File: src/rtl/riscv_trap_redirect.sv
// ---------------------------------------------------------------------------
// riscv_trap_redirect
//
// Machine-level trap entry/exit sequencer. A trap request accepted in IDLE
// captures mepc/mcause and the trap target PC. The target is direct or
// vectored, taken from the mtvec fields sampled at acceptance. The next
// cycle issues a one-shot CSR write strobe. The block then holds a redirect
// request to instruction fetch until fetch accepts it.
//
// Ports:
//   i_clk, i_rst_n          clock, asynchronous active-low reset
//   i_mtvec_mode/base       mtvec.MODE / mtvec.BASE from the CSR block
//   i_trap_valid/o_trap_ready   trap request handshake
//   i_trap_interrupt, i_trap_cause, i_trap_pc   trap description
//   o_csr_write, o_mepc, o_mcause   one-cycle CSR update strobe and values
//   o_redirect_valid/i_redirect_ready, o_redirect_pc   fetch redirect
//   o_busy                  sequencer not in IDLE
//
// Optional feature macro: RISCV_TRAP_REDIRECT_MRET_EN
//   Adds i_mret_valid and i_mepc. An mret in IDLE redirects fetch to mepc
//   without a CSR write. A simultaneous trap takes priority.
// ---------------------------------------------------------------------------
module riscv_trap_redirect #(
   parameter int XLEN        = 32,
   parameter int CAUSE_WIDTH = 5
) (
   input  logic                   i_clk,
   input  logic                   i_rst_n,
   input  logic [1:0]             i_mtvec_mode,
   input  logic [XLEN-3:0]        i_mtvec_base,
   input  logic                   i_trap_valid,
   output logic                   o_trap_ready,
   input  logic                   i_trap_interrupt,
   input  logic [CAUSE_WIDTH-1:0] i_trap_cause,
   input  logic [XLEN-1:0]        i_trap_pc,
`ifdef RISCV_TRAP_REDIRECT_MRET_EN
   input  logic                   i_mret_valid,
   input  logic [XLEN-1:0]        i_mepc,
`endif
   output logic                   o_csr_write,
   output logic [XLEN-1:0]        o_mepc,
   output logic [XLEN-1:0]        o_mcause,
   output logic                   o_redirect_valid,
   input  logic                   i_redirect_ready,
   output logic [XLEN-1:0]        o_redirect_pc,
   output logic                   o_busy
);

   typedef enum logic [1:0] {
      IDLE,
      ENTRY,
      REDIRECT
   } state_t;

   state_t          state_q;
   logic            csrWrite_q;
   logic [XLEN-1:0] mepc_q;
   logic [XLEN-1:0] mcause_q;
   logic            redirectValid_q;
   logic [XLEN-1:0] redirectPc_q;
   logic            busy_q;

   logic [XLEN-1:0] causeExt;
   logic [XLEN-1:0] vectorBase;
   logic [XLEN-1:0] target_d;
   logic [XLEN-1:0] mepc_d;
   logic [XLEN-1:0] mcause_d;
   logic            unusedBits;

   // The trap values are computed straight from the live inputs. They are
   // captured on the accepting edge, so later mtvec changes cannot affect a
   // trap that is already in flight. Only vectored mode with an interrupt
   // adds the cause offset; reserved modes behave as direct. The sum wraps
   // silently at 2^XLEN.
   assign causeExt   = {{(XLEN-CAUSE_WIDTH){1'b0}}, i_trap_cause};
   assign vectorBase = {i_mtvec_base, 2'b00};
   assign target_d   = (i_mtvec_mode == 2'b01 && i_trap_interrupt) ?
                       vectorBase + (causeExt << 2) : vectorBase;
   assign mepc_d     = {i_trap_pc[XLEN-1:2], 2'b00};
   assign mcause_d   = {i_trap_interrupt, {(XLEN-1-CAUSE_WIDTH){1'b0}}, i_trap_cause};

`ifdef RISCV_TRAP_REDIRECT_MRET_EN
   assign unusedBits = ^{i_trap_pc[1:0], i_mepc[1:0]};
`else
   assign unusedBits = ^i_trap_pc[1:0];
`endif

   // The ready indication comes from the state rather than a register, so a
   // trap offered in the first cycle after reset release is accepted. It is
   // gated by reset so that nothing appears accepted while reset is held.
   assign o_trap_ready = (state_q == IDLE) && i_rst_n;

   // Sequencer FSM with registered outputs. ENTRY lasts exactly one cycle
   // and carries the CSR strobe. REDIRECT holds valid until fetch accepts.
   // While the block is busy, trap requests are not sampled at all.
   always_ff @(posedge i_clk or negedge i_rst_n) begin
      if (!i_rst_n) begin
         state_q         <= IDLE;
         csrWrite_q      <= 1'b0;
         mepc_q          <= '0;
         mcause_q        <= '0;
         redirectValid_q <= 1'b0;
         redirectPc_q    <= '0;
         busy_q          <= 1'b0;
      end else begin
         case (state_q)
            IDLE: begin
               if (i_trap_valid) begin
                  mepc_q       <= mepc_d;
                  mcause_q     <= mcause_d;
                  redirectPc_q <= target_d;
                  csrWrite_q   <= 1'b1;
                  busy_q       <= 1'b1;
                  state_q      <= ENTRY;
               end
`ifdef RISCV_TRAP_REDIRECT_MRET_EN
               else if (i_mret_valid) begin
                  redirectPc_q    <= {i_mepc[XLEN-1:2], 2'b00};
                  redirectValid_q <= 1'b1;
                  busy_q          <= 1'b1;
                  state_q         <= REDIRECT;
               end
`endif
            end
            ENTRY: begin
               csrWrite_q      <= 1'b0;
               redirectValid_q <= 1'b1;
               state_q         <= REDIRECT;
            end
            REDIRECT: begin
               if (i_redirect_ready) begin
                  redirectValid_q <= 1'b0;
                  busy_q          <= 1'b0;
                  state_q         <= IDLE;
               end
            end
            default: begin
               csrWrite_q      <= 1'b0;
               redirectValid_q <= 1'b0;
               busy_q          <= 1'b0;
               state_q         <= IDLE;
            end
         endcase
      end
   end

   assign o_csr_write      = csrWrite_q;
   assign o_mepc           = mepc_q;
   assign o_mcause         = mcause_q;
   assign o_redirect_valid = redirectValid_q;
   assign o_redirect_pc    = redirectPc_q;
   assign o_busy           = busy_q;

endmodule

File: config.mk
export PLATFORM = ihp-sg13g2
export DESIGN_NAME = riscv_trap_redirect
export DESIGN_NICKNAME = d
export VERILOG_FILES = /design/src/rtl/riscv_trap_redirect.sv
export SDC_FILE = /design/constraint.sdc
export NUM_CORES = 1
export LEC_CHECK = 0
export BUFFER_PORTS_ARGS = -buffer_cell sg13g2_buf_2
export CAP_MARGIN = 20
export CORE_MARGIN = 20
export CORE_UTILIZATION = 45
export CTS_BUF_LIST = sg13g2_buf_2 sg13g2_buf_4 sg13g2_buf_8
export DETAILED_ROUTE_END_ITERATION = 10
export HOLD_SLACK_MARGIN = 0.1
export PLACE_DENSITY = 0.76
export SLEW_MARGIN = 20
export SYNTH_ARGS = -nofsm -noshare
export SYNTH_HDL_FRONTEND = slang
export SYNTH_SLANG_ARGS = --single-unit
File: constraint.sdc
create_clock -name i_clk -period 1.95 [get_ports i_clk]
set_input_delay 0.39 -clock i_clk [delete_from_list [all_inputs] [get_ports i_clk]]
set_output_delay 0.39 -clock i_clk [all_outputs]
set_load 0.02 [all_outputs]
File: ihp-sg13g2_excerpts/config.mk
# Some lines of ihp-sg13g2/config.mk
# A value set with ?= is a default, which the design's own settings replace.
export DONT_USE_CELLS += \
sg13g2_lgcp_1 \
sg13g2_sighold \
sg13g2_slgcp_1 \
sg13g2_dfrbp_2
export IO_PLACER_V ?= Metal2
export IO_PLACER_H ?= Metal3
export CORE_MARGIN ?= 17.5
export PLACE_DENSITY ?= 0.65
export MIN_ROUTING_LAYER    ?= Metal2
export MAX_ROUTING_LAYER    ?= Metal5
File: ihp-sg13g2_excerpts/tech.lef
# Some lines of ihp-sg13g2/lef/sg13g2_tech.lef
LAYER Metal2
  TYPE ROUTING ;
  DIRECTION VERTICAL ;
  PITCH 0.48 ;
  WIDTH 0.20 ;
END Metal2
LAYER Metal3
  TYPE ROUTING ;
  DIRECTION HORIZONTAL ;
  PITCH 0.42 ;
  WIDTH 0.20 ;
END Metal3
LAYER Metal4
  TYPE ROUTING ;
  DIRECTION VERTICAL ;
  PITCH 0.48 ;
  WIDTH 0.20 ;
END Metal4
LAYER Metal5
  TYPE ROUTING ;
  DIRECTION HORIZONTAL ;
  PITCH 0.42 ;
  WIDTH 0.20 ;
END Metal5
# Some lines of ihp-sg13g2/lef/sg13g2_stdcell.lef
SITE CoreSite
  CLASS CORE ;
  SIZE 0.48 BY 3.78 ;
END CoreSite
File: ihp-sg13g2_excerpts/setRC.tcl
# Some lines of ihp-sg13g2/setRC.tcl
# kohm/um and pF/um, for estimates until the routed wires are extracted.
set_layer_rc -layer Metal2 -resistance 2.53519E-03 -capacitance 1.69121E-04
set_layer_rc -layer Metal3 -resistance 1.54329E-03 -capacitance 1.82832E-04
set_layer_rc -layer Metal4 -resistance 6.31424E-04 -capacitance 1.66454E-04
set_layer_rc -layer Metal5 -resistance 6.84051E-04 -capacitance 8.57431E-05
set_wire_rc -signal -resistance 2.07259E-03 -capacitance 1.73072E-04
set_wire_rc -clock -resistance 2.48603E-03 -capacitance 1.44812E-04
File: ihp-sg13g2_excerpts/cells.lib
/* An excerpt, not the whole library; the values are those that the flow read. Cells: for some kinds
   of gate, the type with the most total area after synthesis of run 1. It also covers part of the
   worst setup path after layout of run 1. Delay tables are given for some arcs of that path. The
   other tables are samples, cut to their first index points. Everything else is left out. */
/* ihp-sg13g2/lib/sg13g2_stdcell_typ_1p20V_25C.lib */
library (sg13g2_stdcell_typ_1p20V_25C) {
  delay_model : table_lookup;
  capacitive_load_unit (1,pf);
  leakage_power_unit : "1pW";
  time_unit : "1ns";
  voltage_unit : "1V";
  nom_temperature : 25;
  nom_voltage : 1.2;
  operating_conditions (sg13g2_stdcell_typ_1p20V_25C) {
    process : 1;
    temperature : 25;
    voltage : 1.2;
  }
  lu_table_template (TIMING_DELAY_7x7ds1) {
    variable_1 : input_net_transition;
    variable_2 : total_output_net_capacitance;
  }
  power_lut_template (passive_POWER_7x1ds1) {
    variable_1 : input_transition_time;
  }
  cell (sg13g2_dfrbpq_1) {
    area : 48.9888;
    cell_leakage_power : 510.516;
    pin (Q) {
      direction : "output";
      function : "IQ";
      max_capacitance : 0.3;
    }
    pin (CLK) {
      direction : "input";
      capacitance : 0.00276968;
      internal_power () {
        rise_power (passive_POWER_7x1ds1) {
          index_1 ("0.0186, 0.0966");
          values ( \
            "0.0110468, 0.0106605" \
          );
        }
      }
    }
    pin (D) {
      direction : "input";
      capacitance : 0.00141962;
    }
    pin (RESET_B) {
      direction : "input";
      capacitance : 0.00508666;
    }
    ff (IQ,IQN) {
      clear : "RESET_B'";
      clocked_on : "CLK";
      next_state : "D";
    }
  }
  cell (sg13g2_inv_1) {
    area : 5.4432;
    pin (Y) {
      direction : "output";
      function : "!(A)";
      max_capacitance : 0.3;
      timing () {
        related_pin : "A";
        timing_sense : negative_unate;
        timing_type : combinational;
        cell_rise (TIMING_DELAY_7x7ds1) {
          index_1 ("0.0186, 0.0966, 0.174, 0.3294, 0.6408, 1.263, 2.5074");
          index_2 ("0.001, 0.0234, 0.039, 0.0648, 0.108, 0.18, 0.3");
          values ( \
            "0.0205647, 0.0848969, 0.128137, 0.199515, 0.318905, 0.518173, 0.849492", \
            "0.0398334, 0.127379, 0.172342, 0.243951, 0.363448, 0.563548, 0.894211", \
            "0.0494593, 0.16103, 0.211237, 0.285953, 0.405855, 0.604919, 0.93662", \
            "0.06145, 0.213087, 0.276414, 0.363301, 0.491278, 0.693125, 1.02497", \
            "0.0755205, 0.288689, 0.374069, 0.487653, 0.64212, 0.86334, 1.20383", \
            "0.0904964, 0.386189, 0.508826, 0.663145, 0.869187, 1.1435, 1.52963", \
            "0.103076, 0.507299, 0.680755, 0.904929, 1.19043, 1.56201, 2.05537" \
          );
        }
      }
    }
    pin (A) {
      direction : "input";
      capacitance : 0.00286745;
    }
  }
  cell (sg13g2_mux2_1) {
    area : 18.144;
    cell_leakage_power : 246.339;
    pin (X) {
      direction : "output";
      function : "(!S*A0)+(S*A1)";
      max_capacitance : 0.3;
    }
    pin (A0) {
      direction : "input";
      capacitance : 0.00278055;
    }
    pin (A1) {
      direction : "input";
      capacitance : 0.00288461;
    }
    pin (S) {
      direction : "input";
      capacitance : 0.00505031;
    }
  }
  cell (sg13g2_nor2_1) {
    area : 7.2576;
    pin (Y) {
      direction : "output";
      function : "!(A+B)";
      max_capacitance : 0.3;
      timing () {
        related_pin : "A";
        timing_sense : negative_unate;
        timing_type : combinational;
        cell_rise (TIMING_DELAY_7x7ds1) {
          index_1 ("0.0186, 0.0966, 0.174, 0.3294, 0.6408, 1.263, 2.5074");
          index_2 ("0.001, 0.0234, 0.039, 0.0648, 0.108, 0.18, 0.3");
          values ( \
            "0.0419479, 0.172917, 0.262696, 0.410879, 0.65908, 1.07259, 1.76256", \
            "0.0656106, 0.20404, 0.294121, 0.442904, 0.691418, 1.10509, 1.79543", \
            "0.078468, 0.231196, 0.322426, 0.471306, 0.720053, 1.13415, 1.82326", \
            "0.0942048, 0.278964, 0.376611, 0.528871, 0.778382, 1.19248, 1.88214", \
            "0.113173, 0.354733, 0.468592, 0.635964, 0.89528, 1.31255, 2.0027", \
            "0.138483, 0.462657, 0.607311, 0.806095, 1.09842, 1.54006, 2.23976", \
            "0.171975, 0.607649, 0.801928, 1.06065, 1.41535, 1.92632, 2.68189" \
          );
        }
      }
    }
    pin (A) {
      direction : "input";
      capacitance : 0.00304068;
    }
    pin (B) {
      direction : "input";
      capacitance : 0.00291906;
    }
  }
  cell (sg13g2_xnor2_1) {
    area : 14.5152;
    cell_leakage_power : 194.767;
    pin (Y) {
      direction : "output";
      function : "!(A^B)";
      max_capacitance : 0.3;
    }
    pin (A) {
      direction : "input";
      capacitance : 0.00562179;
    }
    pin (B) {
      direction : "input";
      capacitance : 0.00508831;
    }
  }
}
Word level (Yosys, flattened, before mapping)
Cells that the tools add are included.

RAM bits: 0. Input bits: 74. Register bits: 73. Word-level logic and storage cells: 33. ROM bits: 0. Latch bits: 0. Memories kept: 0.

Add/sub/neg operators: 1. Equal/unequal tests: 5. Reduce and logical (&&, ||, !) cells: 8. Bitwise operators: 3. Divide/modulo/power cells: 0. Shift operators: 0. Multipliers: 0. Multiplexer cells: 9. Order comparisons: 0.

Operators with widths (count): 32-bit by 7-bit adder with 32-bit output (1); 32-bit two-way mux (1); 2-bit AND reduction (4); 1-bit one-hot mux with 3 select lines (2); 2-bit one-hot mux with 3 select lines (1); 2-bit by 1-bit equality test with 1-bit output, second input constant (2); 2-bit two-way mux (2); 2-bit != test, second input constant (2); 1-bit NOT (3); 3-bit AND reduction (1); 2-bit equality test, second input constant (1); 1-bit logical AND (2); 2-bit logical NOT (1); 1-bit two-way mux (2); 1-bit one-hot mux with 2 select lines (1).

Depth between registers and ports, before layout
Gate-level depths: netlist of run 1.

Depth after elaboration: 3. Depth in mapped cells: 8. Depth with buffers taken out: 6.

Worst setup path before layout of run 1
Ideal clock, no wire load.

Kind: in2reg. Start: in i_trap_cause[2]. End: reg redirectPc_q[29] (netlist: o_redirect_pc[29]). Slack: 591 ps. Arrival time: 1233 ps. Stages on the path: 7. Path through: buf_4 > nand2_1 > a221oi_1 > nor4_2 > nor4_1 > xnor2_1 > o21ai_1.

Cells in the longest elaborated chain, start to end: 2.

Ends and longest elaborated chain: start, declared (RTL line 34) `input logic [CAUSE_WIDTH-1:0] i_trap_cause,`; 32-bit by 7-bit adder with 32-bit output (RTL line 78) `vectorBase + (causeExt << 2) : vectorBase;`; 32-bit two-way mux (RTL line 77) `assign target_d = (i_mtvec_mode == 2'b01 && i_trap_interrupt) ?`; end signal, assigned (RTL line 111) `redirectPc_q <= target_d;`; end, declared (RTL line 60) `logic [XLEN-1:0] redirectPc_q;`.

Every way passes these cells. A chain may end at the register's enable or synchronous reset.

Worst setup path after layout of run 1
Start: reg state_q[0]. End: reg mepc_q[28] (netlist: o_mepc[28]).

Cells in the longest elaborated chain, start to end: 2.

Ends and longest elaborated chain: start, declared (RTL line 55) `state_t state_q;`; start signal, assigned (RTL line 98) `state_q <= IDLE;`; start signal, assigned (RTL line 114) `state_q <= ENTRY;`; start signal, assigned (RTL line 128) `state_q <= REDIRECT;`; 2-bit logical NOT (RTL line 106) `case (state_q)`; 2-bit AND reduction (no source line); end signal, assigned (RTL line 109) `mepc_q <= mepc_d;`; end, declared (RTL line 57) `logic [XLEN-1:0] mepc_q;`.

Every way passes these cells.

Use of the excerpt's cells after synthesis of run 1
Instances and area: dfrbpq_1 (count 71, area 3478.2 um2); mux2_1 (count 34, area 616.9 um2); xnor2_1 (count 31, area 450.0 um2); inv_1 (count 14, area 76.2 um2); nor2_1 (count 8, area 58.1 um2); types not in the excerpt (23) (count 219, area 1946.7 um2); total (count 377, area 6626.1 um2).

Slew, load and delay along the final worst setup path of run 1
Loads are pin plus wire capacitance. Wire resistance can move a delay away from a plain table lookup.

Kind: reg2reg. Clock arrival at the launching flip-flop: 0.3291 ns.

Arc by arc: dfrbpq_1 (arc CLK to Q, edges rise to fall, wire delay to the input 0.0000 ns, slew at the input 0.0320 ns, output load 0.0309 pF, cell delay 0.2320 ns); nor2_1 (arc A to Y, edges fall to rise, wire delay to the input 0.0005 ns, slew at the input 0.1003 ns, output load 0.0086 pF, cell delay 0.1133 ns); nand2_1 (arc B to Y, edges rise to fall, wire delay to the input 0.0001 ns, slew at the input 0.0920 ns, output load 0.0415 pF, cell delay 0.2366 ns); inv_1 (arc A to Y, edges fall to rise, wire delay to the input 0.0005 ns, slew at the input 0.2398 ns, output load 0.0556 pF, cell delay 0.2892 ns); buf_8 (arc A to X, edges rise to rise, wire delay to the input 0.0011 ns, slew at the input 0.2556 ns, output load 0.0454 pF, cell delay 0.1554 ns); buf_2 (arc A to X, edges rise to rise, wire delay to the input 0.0004 ns, slew at the input 0.0444 ns, output load 0.0516 pF, cell delay 0.1449 ns); mux2_1 (arc S to X, edges rise to fall, wire delay to the input 0.0012 ns, slew at the input 0.1117 ns, output load 0.0063 pF, cell delay 0.1917 ns).

Arrival time: 1.6961 ns. Required time: 2.1602 ns. Slack: 0.4641 ns.

==> results of run 1 <==
[worst max path at each step]
stage | endpoint | slack (ns) | cells past startpoint
2_1_floorplan | o_redirect_pc[29] | 0.59 | 7
3_3_place_gp | o_redirect_pc[12] | 0.27 | 8
3_5_place_dp | o_redirect_pc[12] | 0.22 | 8
4_1_cts | o_mepc[29] | 0.45 | 6
5_1_grt | o_mepc[28] | 0.36 | 6
6_report | o_mepc[28] | 0.46 | 6
[final cells by class]
type	instances	area [µm²]
tie cells	30	218
repair buffers	178	1590
inverters	14	76.2
clock buffers	17	392
flip-flops and latches	71	3480
multi-input cells	242	2700
clock inverters	9	49.0
fillers	725	5680
[logic make-up (layout without fill, tap and decap cells)]
family,Yosys count,after routing
multiplexers,34,34
other,1,30
flip-flops,71,71
XOR/XNOR,32,32
AND/OR/NAND/NOR,104,104
buffers and inverters,63,218
AO/OA/AOI/OAI,72,72
[sequential cells by signal (all words and copies together) (netlist names)]
| register | count |
|---|---|
| o_mepc | 30 |
| o_redirect_pc | 30 |
| o_csr_write | 1 |
| o_mcause | 6 |
| o_busy | 1 |
| state_q | 2 |
| o_redirect_valid | 1 |
[cell usage after synthesis]
cell	number
nor2_2	2
and2_1	5
nand2_1	44
inv_1	14
buf_2	2
xnor2_1	31
nor4_2	1
o21ai_1	39
nand4_1	11
buf_4	1
nor2_1	8
nor3_1	5
or2_1	3
a22oi_1	3
and3_1	7
or3_1	1
a21o_1	1
mux2_1	34
and4_1	1
xor2_1	1
tielo	1
dfrbpq_1	71
nor4_1	4
a21oi_1	26
nand3b_1	3
a221oi_1	3
nand3_1	9
buf_1	46
[worst register-to-register path: stages (launching register included)]
cell and delay [ns]:
dfrbpq_1 0.23, nor2_1 0.11, nand2_1 0.24, inv_1 0.29, buf_8 0.16, buf_2 0.15, mux2_1 0.19
[through the flow]
stage / worst slack [ns] / cells
after floorplan: 0.591 / 406
after global placement: 0.270 / 535
after detailed placement: 0.220 / 535
after CTS: 0.455 / 561
after global routing: 0.355 / 561
final: 0.464 / 561
[routing by layer]
metal	vias to the layer above	track usage, %
Metal5	-	0
Metal4	0	0
Metal3	68	14.5
Metal2	1400	17.5
Metal1	1655	-
[cell usage in the layout (no fill, tap or decap), drive strengths merged, types with 5 or more instances in the layout]
| cell type | n |
|---|---|
| buf | 195 |
| dfrbpq | 71 |
| nand2 | 44 |
| o21ai | 39 |
| mux2 | 34 |
| xnor2 | 31 |
| tielo | 30 |
| a21oi | 26 |
| inv | 23 |
| nand4 | 11 |
| nor2 | 10 |
| nand3 | 9 |
| and3 | 7 |
| and2 | 5 |
| nor3 | 5 |
| nor4 | 5 |
[power breakdown]
part | switching (mW) | internal [mW]
clock network | 0.402 | 0.631
registers | 0.229 | 2.93
logic | 1.02 | 0.781
==> impl_metrics.ini, run 1 <==
[critical_path]
r2r_end = o_mepc[28]
crit_fanout = 8
r2r_cells = 6
slowest_delay_ns = 0.29
crit_path_start_kind = flip-flop
cp_top_family = buffers and inverters
critPathSlowestCell = inv_1
r2r-start = state_q[0]
path_buf_inv = 3
path_cells = nor2_1 -> nand2_1 -> inv_1 -> buf_8 -> buf_2 -> mux2_1
r2r_slack_ns = 0.46
crit_arrival_ns = 1.70
critPathLaunch = state_q[0]
cp_data_required_time_ns = 2.16
critical_path_class = flip-flop to flip-flop
end_kind = flip-flop

[placed_design]
io_buffers = 141
gp_congestion = 0.587
dpl.hpwl_mm = 12.8
dpl_cell_area_um2 = 8060

[clock_tree]
clockBufferDepth = 2
h-tree-depth = 4
cts_resized = 0
clock_latency_ns = 0.33
cts_tree = built
clock-sinks = 71
cts_setup_buffers = 0
hold_buffers = 0
cts_root_buffer = buf_4
cts_buffers = 17
clkTransAtPathRegs_ns = 0.03

[power_and_ir_drop]
ir_drop_v = 0.0132
finalPower_mw = 5.99
leakage_nw = 414
pwr_density_cell_nw_per_um2 = 705

[drt]
wl_per_cell_um = 27.5
drt-initial-drc-count = 193
via_per_inst = 5.57
dr_wl_metal4_um = 254
drc = 0
drt_pass1_iterations = 4
drtAntennaViolNets = 0
maxUsedRoutingLayer = Metal4
wl_metal2_mm = 7.20
wl_metal3_mm = 7.99
wl_mm = 15.4
vias = 3123

[global_routing]
grt_max_degree = 17
grt_pass1_vias = 3196
grt-ovfl-total = 0
antenna_found_initial = 0
track_usage_pct = 7.93
grt_pass1_wl_mm = 22.7

[synth]
muxShareOfSynthArea_pct = 9.31
synthSimpleGateAreaFrac_pct = 14.2
synth.avg_cell_area_um2 = 17.6
synth.top_cell.area_share_pct = 52.5
synth-xor-area-share_pct = 7.01
yosys-top-cells-area = dfrbpq_1 (52%), mux2_1 (9.3%), xnor2_1 (6.8%)
synth_seq_cells = 71
synth_compound_area_share_pct = 10.2
syn_inst = 377
synth_cell_type_count = 28
netlist_area_um2 = 6630
seq_area_frac_synth_pct = 52.5
synth.largest_area_cell = dfrbpq_1
synth_comb_area_leader = simple AND/OR/NAND/NOR gates
yosys_warnings = 1

[sta]
rsz0062_at_grt = false
finalSetupViolations = 0
worst_slew_pin_slew_ns = 0.450
slew_viol_final = 0
clock_skew_ns = 0.00536
fin_setup_tns_ns = 0
relSlewSlack_pct = 82.1
finalHoldViolations = 0
fin_hold_ws_ns = 0.248
drv_fanout = 1
min_period_over_period_pct = 76.2
min_period_ns = 1.49
max_freq_mhz = 673

[floorplan]
fp.coreArea_um2 = 14200
die-width_um = 161
pin_count = 174
die_area_um2 = 26000
start_util_pct = 46.7
n_tap_cell = 0
die_y_um = 161
rows = 31

[final_layout]
fin_util_pct = 60.0
drive_gt1_share_pct = 29.8
syn2layout_area_growth_pct = 28.3
design_area_um2 = 8500
fin_nets = 628
n_antenna_cell = 0

[outcome]
outcome = complete, but fails checks
violations = max-fanout violations

[hold_path]
hold_path.class = input port to flip-flop
hold_end = o_mepc[31]
min_path_cells = 2
worstHoldStart = i_trap_pc[31]

[job]
max_cap_violations = 0
Power figures use the tool's default switching activity.
==> run 2: changes to the inputs <==
--- a/config.mk
+++ b/config.mk
@@ -5,14 +5,15 @@
 export SDC_FILE = /design/constraint.sdc
 export NUM_CORES = 1
 export LEC_CHECK = 0
+export ABC_AREA = 1
 export BUFFER_PORTS_ARGS = -buffer_cell sg13g2_buf_2
 export CAP_MARGIN = 20
 export CORE_MARGIN = 20
-export CORE_UTILIZATION = 45
+export CORE_UTILIZATION = 44
 export CTS_BUF_LIST = sg13g2_buf_2 sg13g2_buf_4 sg13g2_buf_8
 export DETAILED_ROUTE_END_ITERATION = 10
 export HOLD_SLACK_MARGIN = 0.1
-export PLACE_DENSITY = 0.76
+export PLACE_DENSITY = 0.79
 export SLEW_MARGIN = 20
 export SYNTH_ARGS = -nofsm -noshare
 export SYNTH_HDL_FRONTEND = slang
==> constraint.sdc (replaced) <==
create_clock -name i_clk -period 1.3 [get_ports i_clk]
set_input_delay 0.26 -clock i_clk [delete_from_list [all_inputs] [get_ports i_clk]]
set_output_delay 0.26 -clock i_clk [all_outputs]
set_load 0.02 [all_outputs]
==> run 2 against run 1 <==
  * The run ends with max-fanout violations, negative setup slack unresolved
  * Worst hold slack got worse by 0.12 ns
  * Largest power group unchanged
  * First-iteration DRC count rose by 6.7%
  * Routed wire length increased by 5.4%
  * Global-route usage rose by 0.52 points
  * Register-to-register slack lost 0.35 ns
  * Highest routed layer unchanged
  * Sequential power grew 53%
==> impl_metrics.ini, run 2 <==
[critical_path]
crit_fanout = 3
cp_top_family = simple AND/OR/NAND/NOR gates
critical_path_cell_count = 18
r2r_end = o_mepc[16]
cp_data_required_time_ns = 1.51
end_kind = flip-flop
r2r_cells = 7
path_buf_inv = 3
path_cells = buf_2 -> xor2_1 -> nand2_1 -> nand2_2 -> nand2_2 -> nand2_2 -> nand4_1 -> nor3_2 -> nand4_1 -> nor3_2 -> nand4_1 -> buf_2 -> nor3_2 -> buf_2 -> nand2_2 -> nand2_2 -> nand3_1 -> nand2_1
crit_path_start_kind = input port
critPathSlowestCell = xor2_1
r2r_slack_ns = 0.11
crit_arrival_ns = 1.93
slowest_delay_ns = 0.16
critical_path_class = input port to flip-flop
r2r-start = state_q[1]
worst_path_most_repeated_cell = nand2_2

[drt]
drt_pass1_iterations = 4
via_per_inst = 5.16
drtAntennaViolNets = 0
drc = 0
drt-initial-drc-count = 206
vias = 3170
wl_per_cell_um = 26.5
wl_mm = 16.3

[synth]
synthSimpleGateAreaFrac_pct = 12.6
seq_area_frac_synth_pct = 56.4
synth_compound_area_share_pct = 8.18
synth.top_cell.area_share_pct = 56.4
muxShareOfSynthArea_pct = 10.0
synth_comb_area_leader = simple AND/OR/NAND/NOR gates
synth_ff_type = dfrbpq_1
yosys-top-cells-area = dfrbpq_1 (56%), mux2_1 (10%), buf_1 (4.6%)
ys_top_cells_by_count = dfrbpq_1 (71), buf_1 (39), inv_1 (34), mux2_1 (34)
yosys_warnings = 1
synth_cell_type_count = 26
yosysMostFrequentCell = dfrbpq_1
synth.largest_area_cell = dfrbpq_1
syn_inst = 347
synth_seq_cells = 71
synth-xor-area-share_pct = 4.47
netlist_area_um2 = 6170
synth.avg_cell_area_um2 = 17.8

[floorplan]
n_tap_cell = 0
fp.coreArea_um2 = 13400
rows = 30
die_y_um = 158
die_area_um2 = 25100
die-width_um = 158
start_util_pct = 46.1
pin_count = 174

[final_layout]
syn2layout_area_growth_pct = 45.9
fin_util_pct = 67.2
fin_nets = 681
drive_gt1_share_pct = 32.6
final_common_cell = buf_2
mostFrequentLayoutCells = buf_2 (150), buf_1 (79), dfrbpq_1 (71), inv_1 (42), mux2_1 (34)
n_antenna_cell = 0

[global_routing]
use_metal4_pct = 0
grt-ovfl-total = 0
top_usage_layer = Metal2
grt_pass1_vias = 3339
track_usage_pct = 8.45
antenna_found_initial = 0
use_metal3_pct = 14.1
use_metal2_pct = 20.4
grt_pass1_wl_mm = 23.0
grt_max_degree = 17

[hold_path]
worstHoldStart = i_trap_pc[30]
hold_end = o_mepc[30]
hold_path.class = input port to flip-flop
min_path_cells = 2

[clock_tree]
clockBufferDepth = 2
cts_tree = built
cts_buffers = 17
clkTransAtPathRegs_ns = 0.03
h-tree-depth = 4
clock_latency_ns = 0.33
cts_root_buffer = buf_4
clock-sinks = 71

[placed_design]
io_buffers = 141
dpl.hpwl_mm = 12.4
gp_congestion = 0.579

[sta]
min_period_ns = 1.72
finalSetupViolations = 19
relSlewSlack_pct = 90.4
worst_slew_pin_slew_ns = 0.242
fin_setup_tns_ns = -4.41
min_period_over_period_pct = 133
drv_fanout = 1
max_freq_mhz = 580
slew_viol_final = 0
clock_skew_ns = 0.00648
rsz0062_at_grt = true
layout_setup_ws_ns = -0.423
finalHoldViolations = 0

[power_and_ir_drop]
ir_drop_v = 0.0215
leakage_nw = 353
pwr_density_cell_nw_per_um2 = 1110

[outcome]
outcome = complete, but fails checks
violations = max-fanout violations, negative setup slack

[job]
max_cap_violations = 0
run 2: what timing repair did:
item	in CTS	in global routing
pin swaps	4	7
hold buffers	0	13
hold endpoints to repair	0	13
setup buffers	30	3
gates resized for setup	13	14
endpoints found under the setup margin	15	22
cloned	0	0
run 2: how the worst max path moves through the flow:
stage	from	slack [ns]	endpoint
floorplan	i_mtvec_base[0]	-0.77	o_redirect_pc[27]
global placement	i_mtvec_mode[1]	-0.72	o_redirect_pc[31]
detailed placement	i_mtvec_base[0]	-0.81	o_redirect_pc[31]
CTS	i_mtvec_mode[1]	-0.42	o_redirect_pc[31]
global route	i_trap_cause[2]	-0.59	o_redirect_pc[30]
finish	i_mtvec_base[2]	-0.42	o_redirect_pc[30]
run 2: worst reg2reg max path, stage by stage (launching register included):
cell	delay, ns
dfrbpq_1	0.19
nor2_1	0.05
inv_1	0.06
o21ai_1	0.08
nor2_1	0.09
buf_1	0.14
buf_1	0.22
mux2_1	0.23
run 2: metrics by stage:
step                      setup slack, ns  hold slack (ns)  total power, mW  area (µm²)  instances
after floorplan                    -0.768            0.316             6.75        6390        376
after global placement             -0.719            0.279             8.21        8000        554
after detailed placement           -0.809            0.285             8.32        8000        554
after CTS                          -0.422            0.104             9.93        8750        609
after global routing               -0.593           0.0996             10.4        9000        614
final                              -0.423            0.125             9.96        9000        614
run 2: cells by family (layout without fill, tap and decap cells):
group	Yosys count	count (layout)
simple gates	93	93
buf+inv	75	313
flops	71	71
compound gates	54	54
mux	34	34
xor+xnor	19	19
other cells	1	30
run 2: report_power, final:
group	total (mW)	internal, mW	switching [mW]
sequential	4.82	4.47	0.349
clock	1.56	0.947	0.616
combinational	3.58	1.66	1.92
total	9.96	7.08	2.88
run 2: final cells by class:
class | count | area (µm²)
inverter | 34 | 191
fill | 609 | 4390
clock buffer | 17 | 392
timing repair buffer | 253 | 2440
multi-input combinational | 200 | 2230
tie | 30 | 218
sequential | 71 | 3480
clock inverter | 9 | 49.0
run 2: layer usage:
metal | wire length [µm] | vias to the layer above
Metal1 | - | 1663
Metal2 | 8610 | 1453
Metal3 | 7430 | 54
Metal4 | 230 | 0
Metal5 | 0 | -
==> run 3: changes to the inputs <==
--- a/config.mk
+++ b/config.mk
@@ -14,6 +14,7 @@
 export DETAILED_ROUTE_END_ITERATION = 10
 export HOLD_SLACK_MARGIN = 0.1
 export PLACE_DENSITY = 0.79
+export REMOVE_ABC_BUFFERS = 1
 export SLEW_MARGIN = 20
 export SYNTH_ARGS = -nofsm -noshare
 export SYNTH_HDL_FRONTEND = slang
==> run 3 against run 2 <==
  * The flow still finishes with violations (max-fanout violations, negative setup slack)
  * Register-to-register slack got worse by 0.04 ns
  * Total power up 1.5%
  * Fmax fell by 7.5%
  * Global-route usage rose by 0.30 points
  * Critical path depth grew 2
  * Clock skew shrank 0.0040 ns
  * Count of clock-buffer cells in the layout unchanged
  * First-iteration DRC count decreased by 15%
==> impl_metrics.ini, run 3 (synthesis results as in run 2) <==
[outcome]
outcome = complete, but fails checks
violations = max-fanout violations, negative setup slack

[clock_tree]
cts_root_buffer = buf_4
clockBufferDepth = 2
h-tree-depth = 4
cts_tree = built
clkTransAtPathRegs_ns = 0.03
clock-sinks = 71
cts_buffers = 17
clock_latency_ns = 0.33

[sta]
min_period_ns = 1.86
finalHoldViolations = 0
clock_skew_ns = 0.00250
relSlewSlack_pct = 91.9
fin_hold_ws_ns = 0.119
rsz0062_at_grt = true
max_freq_mhz = 537
drv_fanout = 1
min_period_over_period_pct = 143
slew_viol_final = 0
worst_slew_pin_slew_ns = 0.202
finalSetupViolations = 20
layout_setup_ws_ns = -0.563

[placed_design]
dpl.hpwl_mm = 12.3
io_buffers = 141
dpl_cell_area_um2 = 8030
gp_congestion = 0.549

[global_routing]
track_usage_pct = 8.75
grt_pass1_wl_mm = 23.8
grt_pass1_vias = 3365
grt-ovfl-total = 0
antenna_found_initial = 0
grt_max_degree = 17

[critical_path]
critical_path_cell_count = 20
path_cells = buf_16 -> nand2_2 -> o21ai_1 -> buf_1 -> nand2_2 -> nand2_2 -> nand2_2 -> nand2_2 -> nand4_1 -> nor3_2 -> nand4_1 -> nor3_2 -> nand4_1 -> buf_2 -> nor3_2 -> buf_8 -> nand2_2 -> nand2_2 -> nand3_1 -> nand2_1
end_kind = flip-flop
cp_top_family = simple AND/OR/NAND/NOR gates
critPathSlowestCell = nand4_1
crit_arrival_ns = 2.08
critPathLaunch = i_trap_cause[0]
worst_path_most_repeated_cell = nand2_2
r2r-start = state_q[0]
critical_path_class = input port to flip-flop
path_buf_inv = 4
r2r_cells = 10
r2r_slack_ns = 0.07
crit_fanout = 6
slowest_delay_ns = 0.20
crit_end = o_redirect_pc[30]
r2r_end = o_redirect_pc[29]
cp_data_required_time_ns = 1.51
crit_path_start_kind = input port

[hold_path]
hold_path.class = input port to flip-flop
min_path_cells = 2

[final_layout]
regArea_um2 = 3480
mostFrequentLayoutCells = buf_2 (155), buf_1 (83), dfrbpq_1 (71), inv_1 (40), mux2_1 (34)
fin_util_pct = 67.9
n_antenna_cell = 0
drive_gt1_share_pct = 35.1
fin_nets = 686
multi_input_area_um2 = 2260
syn2layout_area_growth_pct = 47.5
final_common_cell = buf_2
design_area_um2 = 9100
nFillCells = 641

[power_and_ir_drop]
finalPower_mw = 10.1
ir_drop_v = 0.0227
leakage_nw = 342
pwr_density_cell_nw_per_um2 = 1110

[floorplan]
die_area_um2 = 25100
start_util_pct = 46.1
die_y_um = 158
n_tap_cell = 0
die-width_um = 158
pin_count = 174
fp.coreArea_um2 = 13400
rows = 30

[drt]
drt_pass1_iterations = 4
wl_mm = 16.4
drtAntennaViolNets = 0
via_per_inst = 5.18
wl_per_cell_um = 26.4
vias = 3208
drt-initial-drc-count = 176
drc = 0

[job]
max_cap_violations = 0
## run 3: cell types whose count changed in the layout (fill, tap and decap cells not counted), sizes merged
cell         delta
buf            +14
dlygate4sd3     -9
## run 3: cell type report
cell class | count | share of cell area, %
Sequential cell | 71 | 38.2
Timing Repair Buffer | 258 | 27.6
Multi-Input combinational cell | 200 | 24.8
Clock buffer | 17 | 4.31
Tie cell | 30 | 2.39
Inverter | 34 | 2.13
Clock inverter | 9 | 0.539
## run 3: worst min path at each step
| stage | startpoint | to |
|---|---|---|
| 3_3_place_gp | o_redirect_pc[6] | o_redirect_pc[6] |
| 2_1_floorplan | state_q[1] | state_q[1] |
| 6_report | i_trap_pc[19] | o_mepc[19] |
| 3_5_place_dp | o_redirect_pc[7] | o_redirect_pc[7] |
| 4_1_cts | i_trap_pc[10] | o_mepc[10] |
| 5_1_grt | i_trap_pc[31] | o_mepc[31] |
## run 3: layer usage
metal | wire [µm] | global-route usage [%]
Metal4 | 590 | 0.130
Metal5 | 0 | 0
Metal2 | 9030 | 23.1
Metal3 | 6740 | 13.0
## run 3: stage by stage
stage / setup WS (ns) / TNS [ns] / std cells
after floorplan: -2.25 / -113.47 / 335
after global placement: -0.678 / -9.25 / 553
after detailed placement: -0.803 / -10.79 / 553
after CTS: -0.415 / -5.05 / 622
after global routing: -0.738 / -10.28 / 619
final: -0.563 / -7.40 / 619
## run 3: what timing repair did
item | CTS | global route
hold buffers | 1 | 3
resized for setup | 20 | 24
endpoints found under the hold margin | 1 | 3
setup buffers | 46 | 12
endpoints found under the setup margin | 16 | 22
pin swaps | 2 | 18
## run 3: where the power goes
| group | internal [mW] | switching [mW] |
|---|---|---|
| Combinational | 1.80 | 1.93 |
| Sequential | 4.47 | 0.344 |
| Clock | 0.947 | 0.619 |
## run 3: worst reg2reg max path, stage delays in order, from the launching register on
cell and delay [ns]:
dfrbpq_1 0.19, nor2_1 0.10, inv_1 0.08, o21ai_1 0.13, nor2_1 0.09, buf_2 0.10
inv_2 0.07, buf_8 0.10, buf_1 0.11, nand2_1 0.08, o21ai_1 0.04
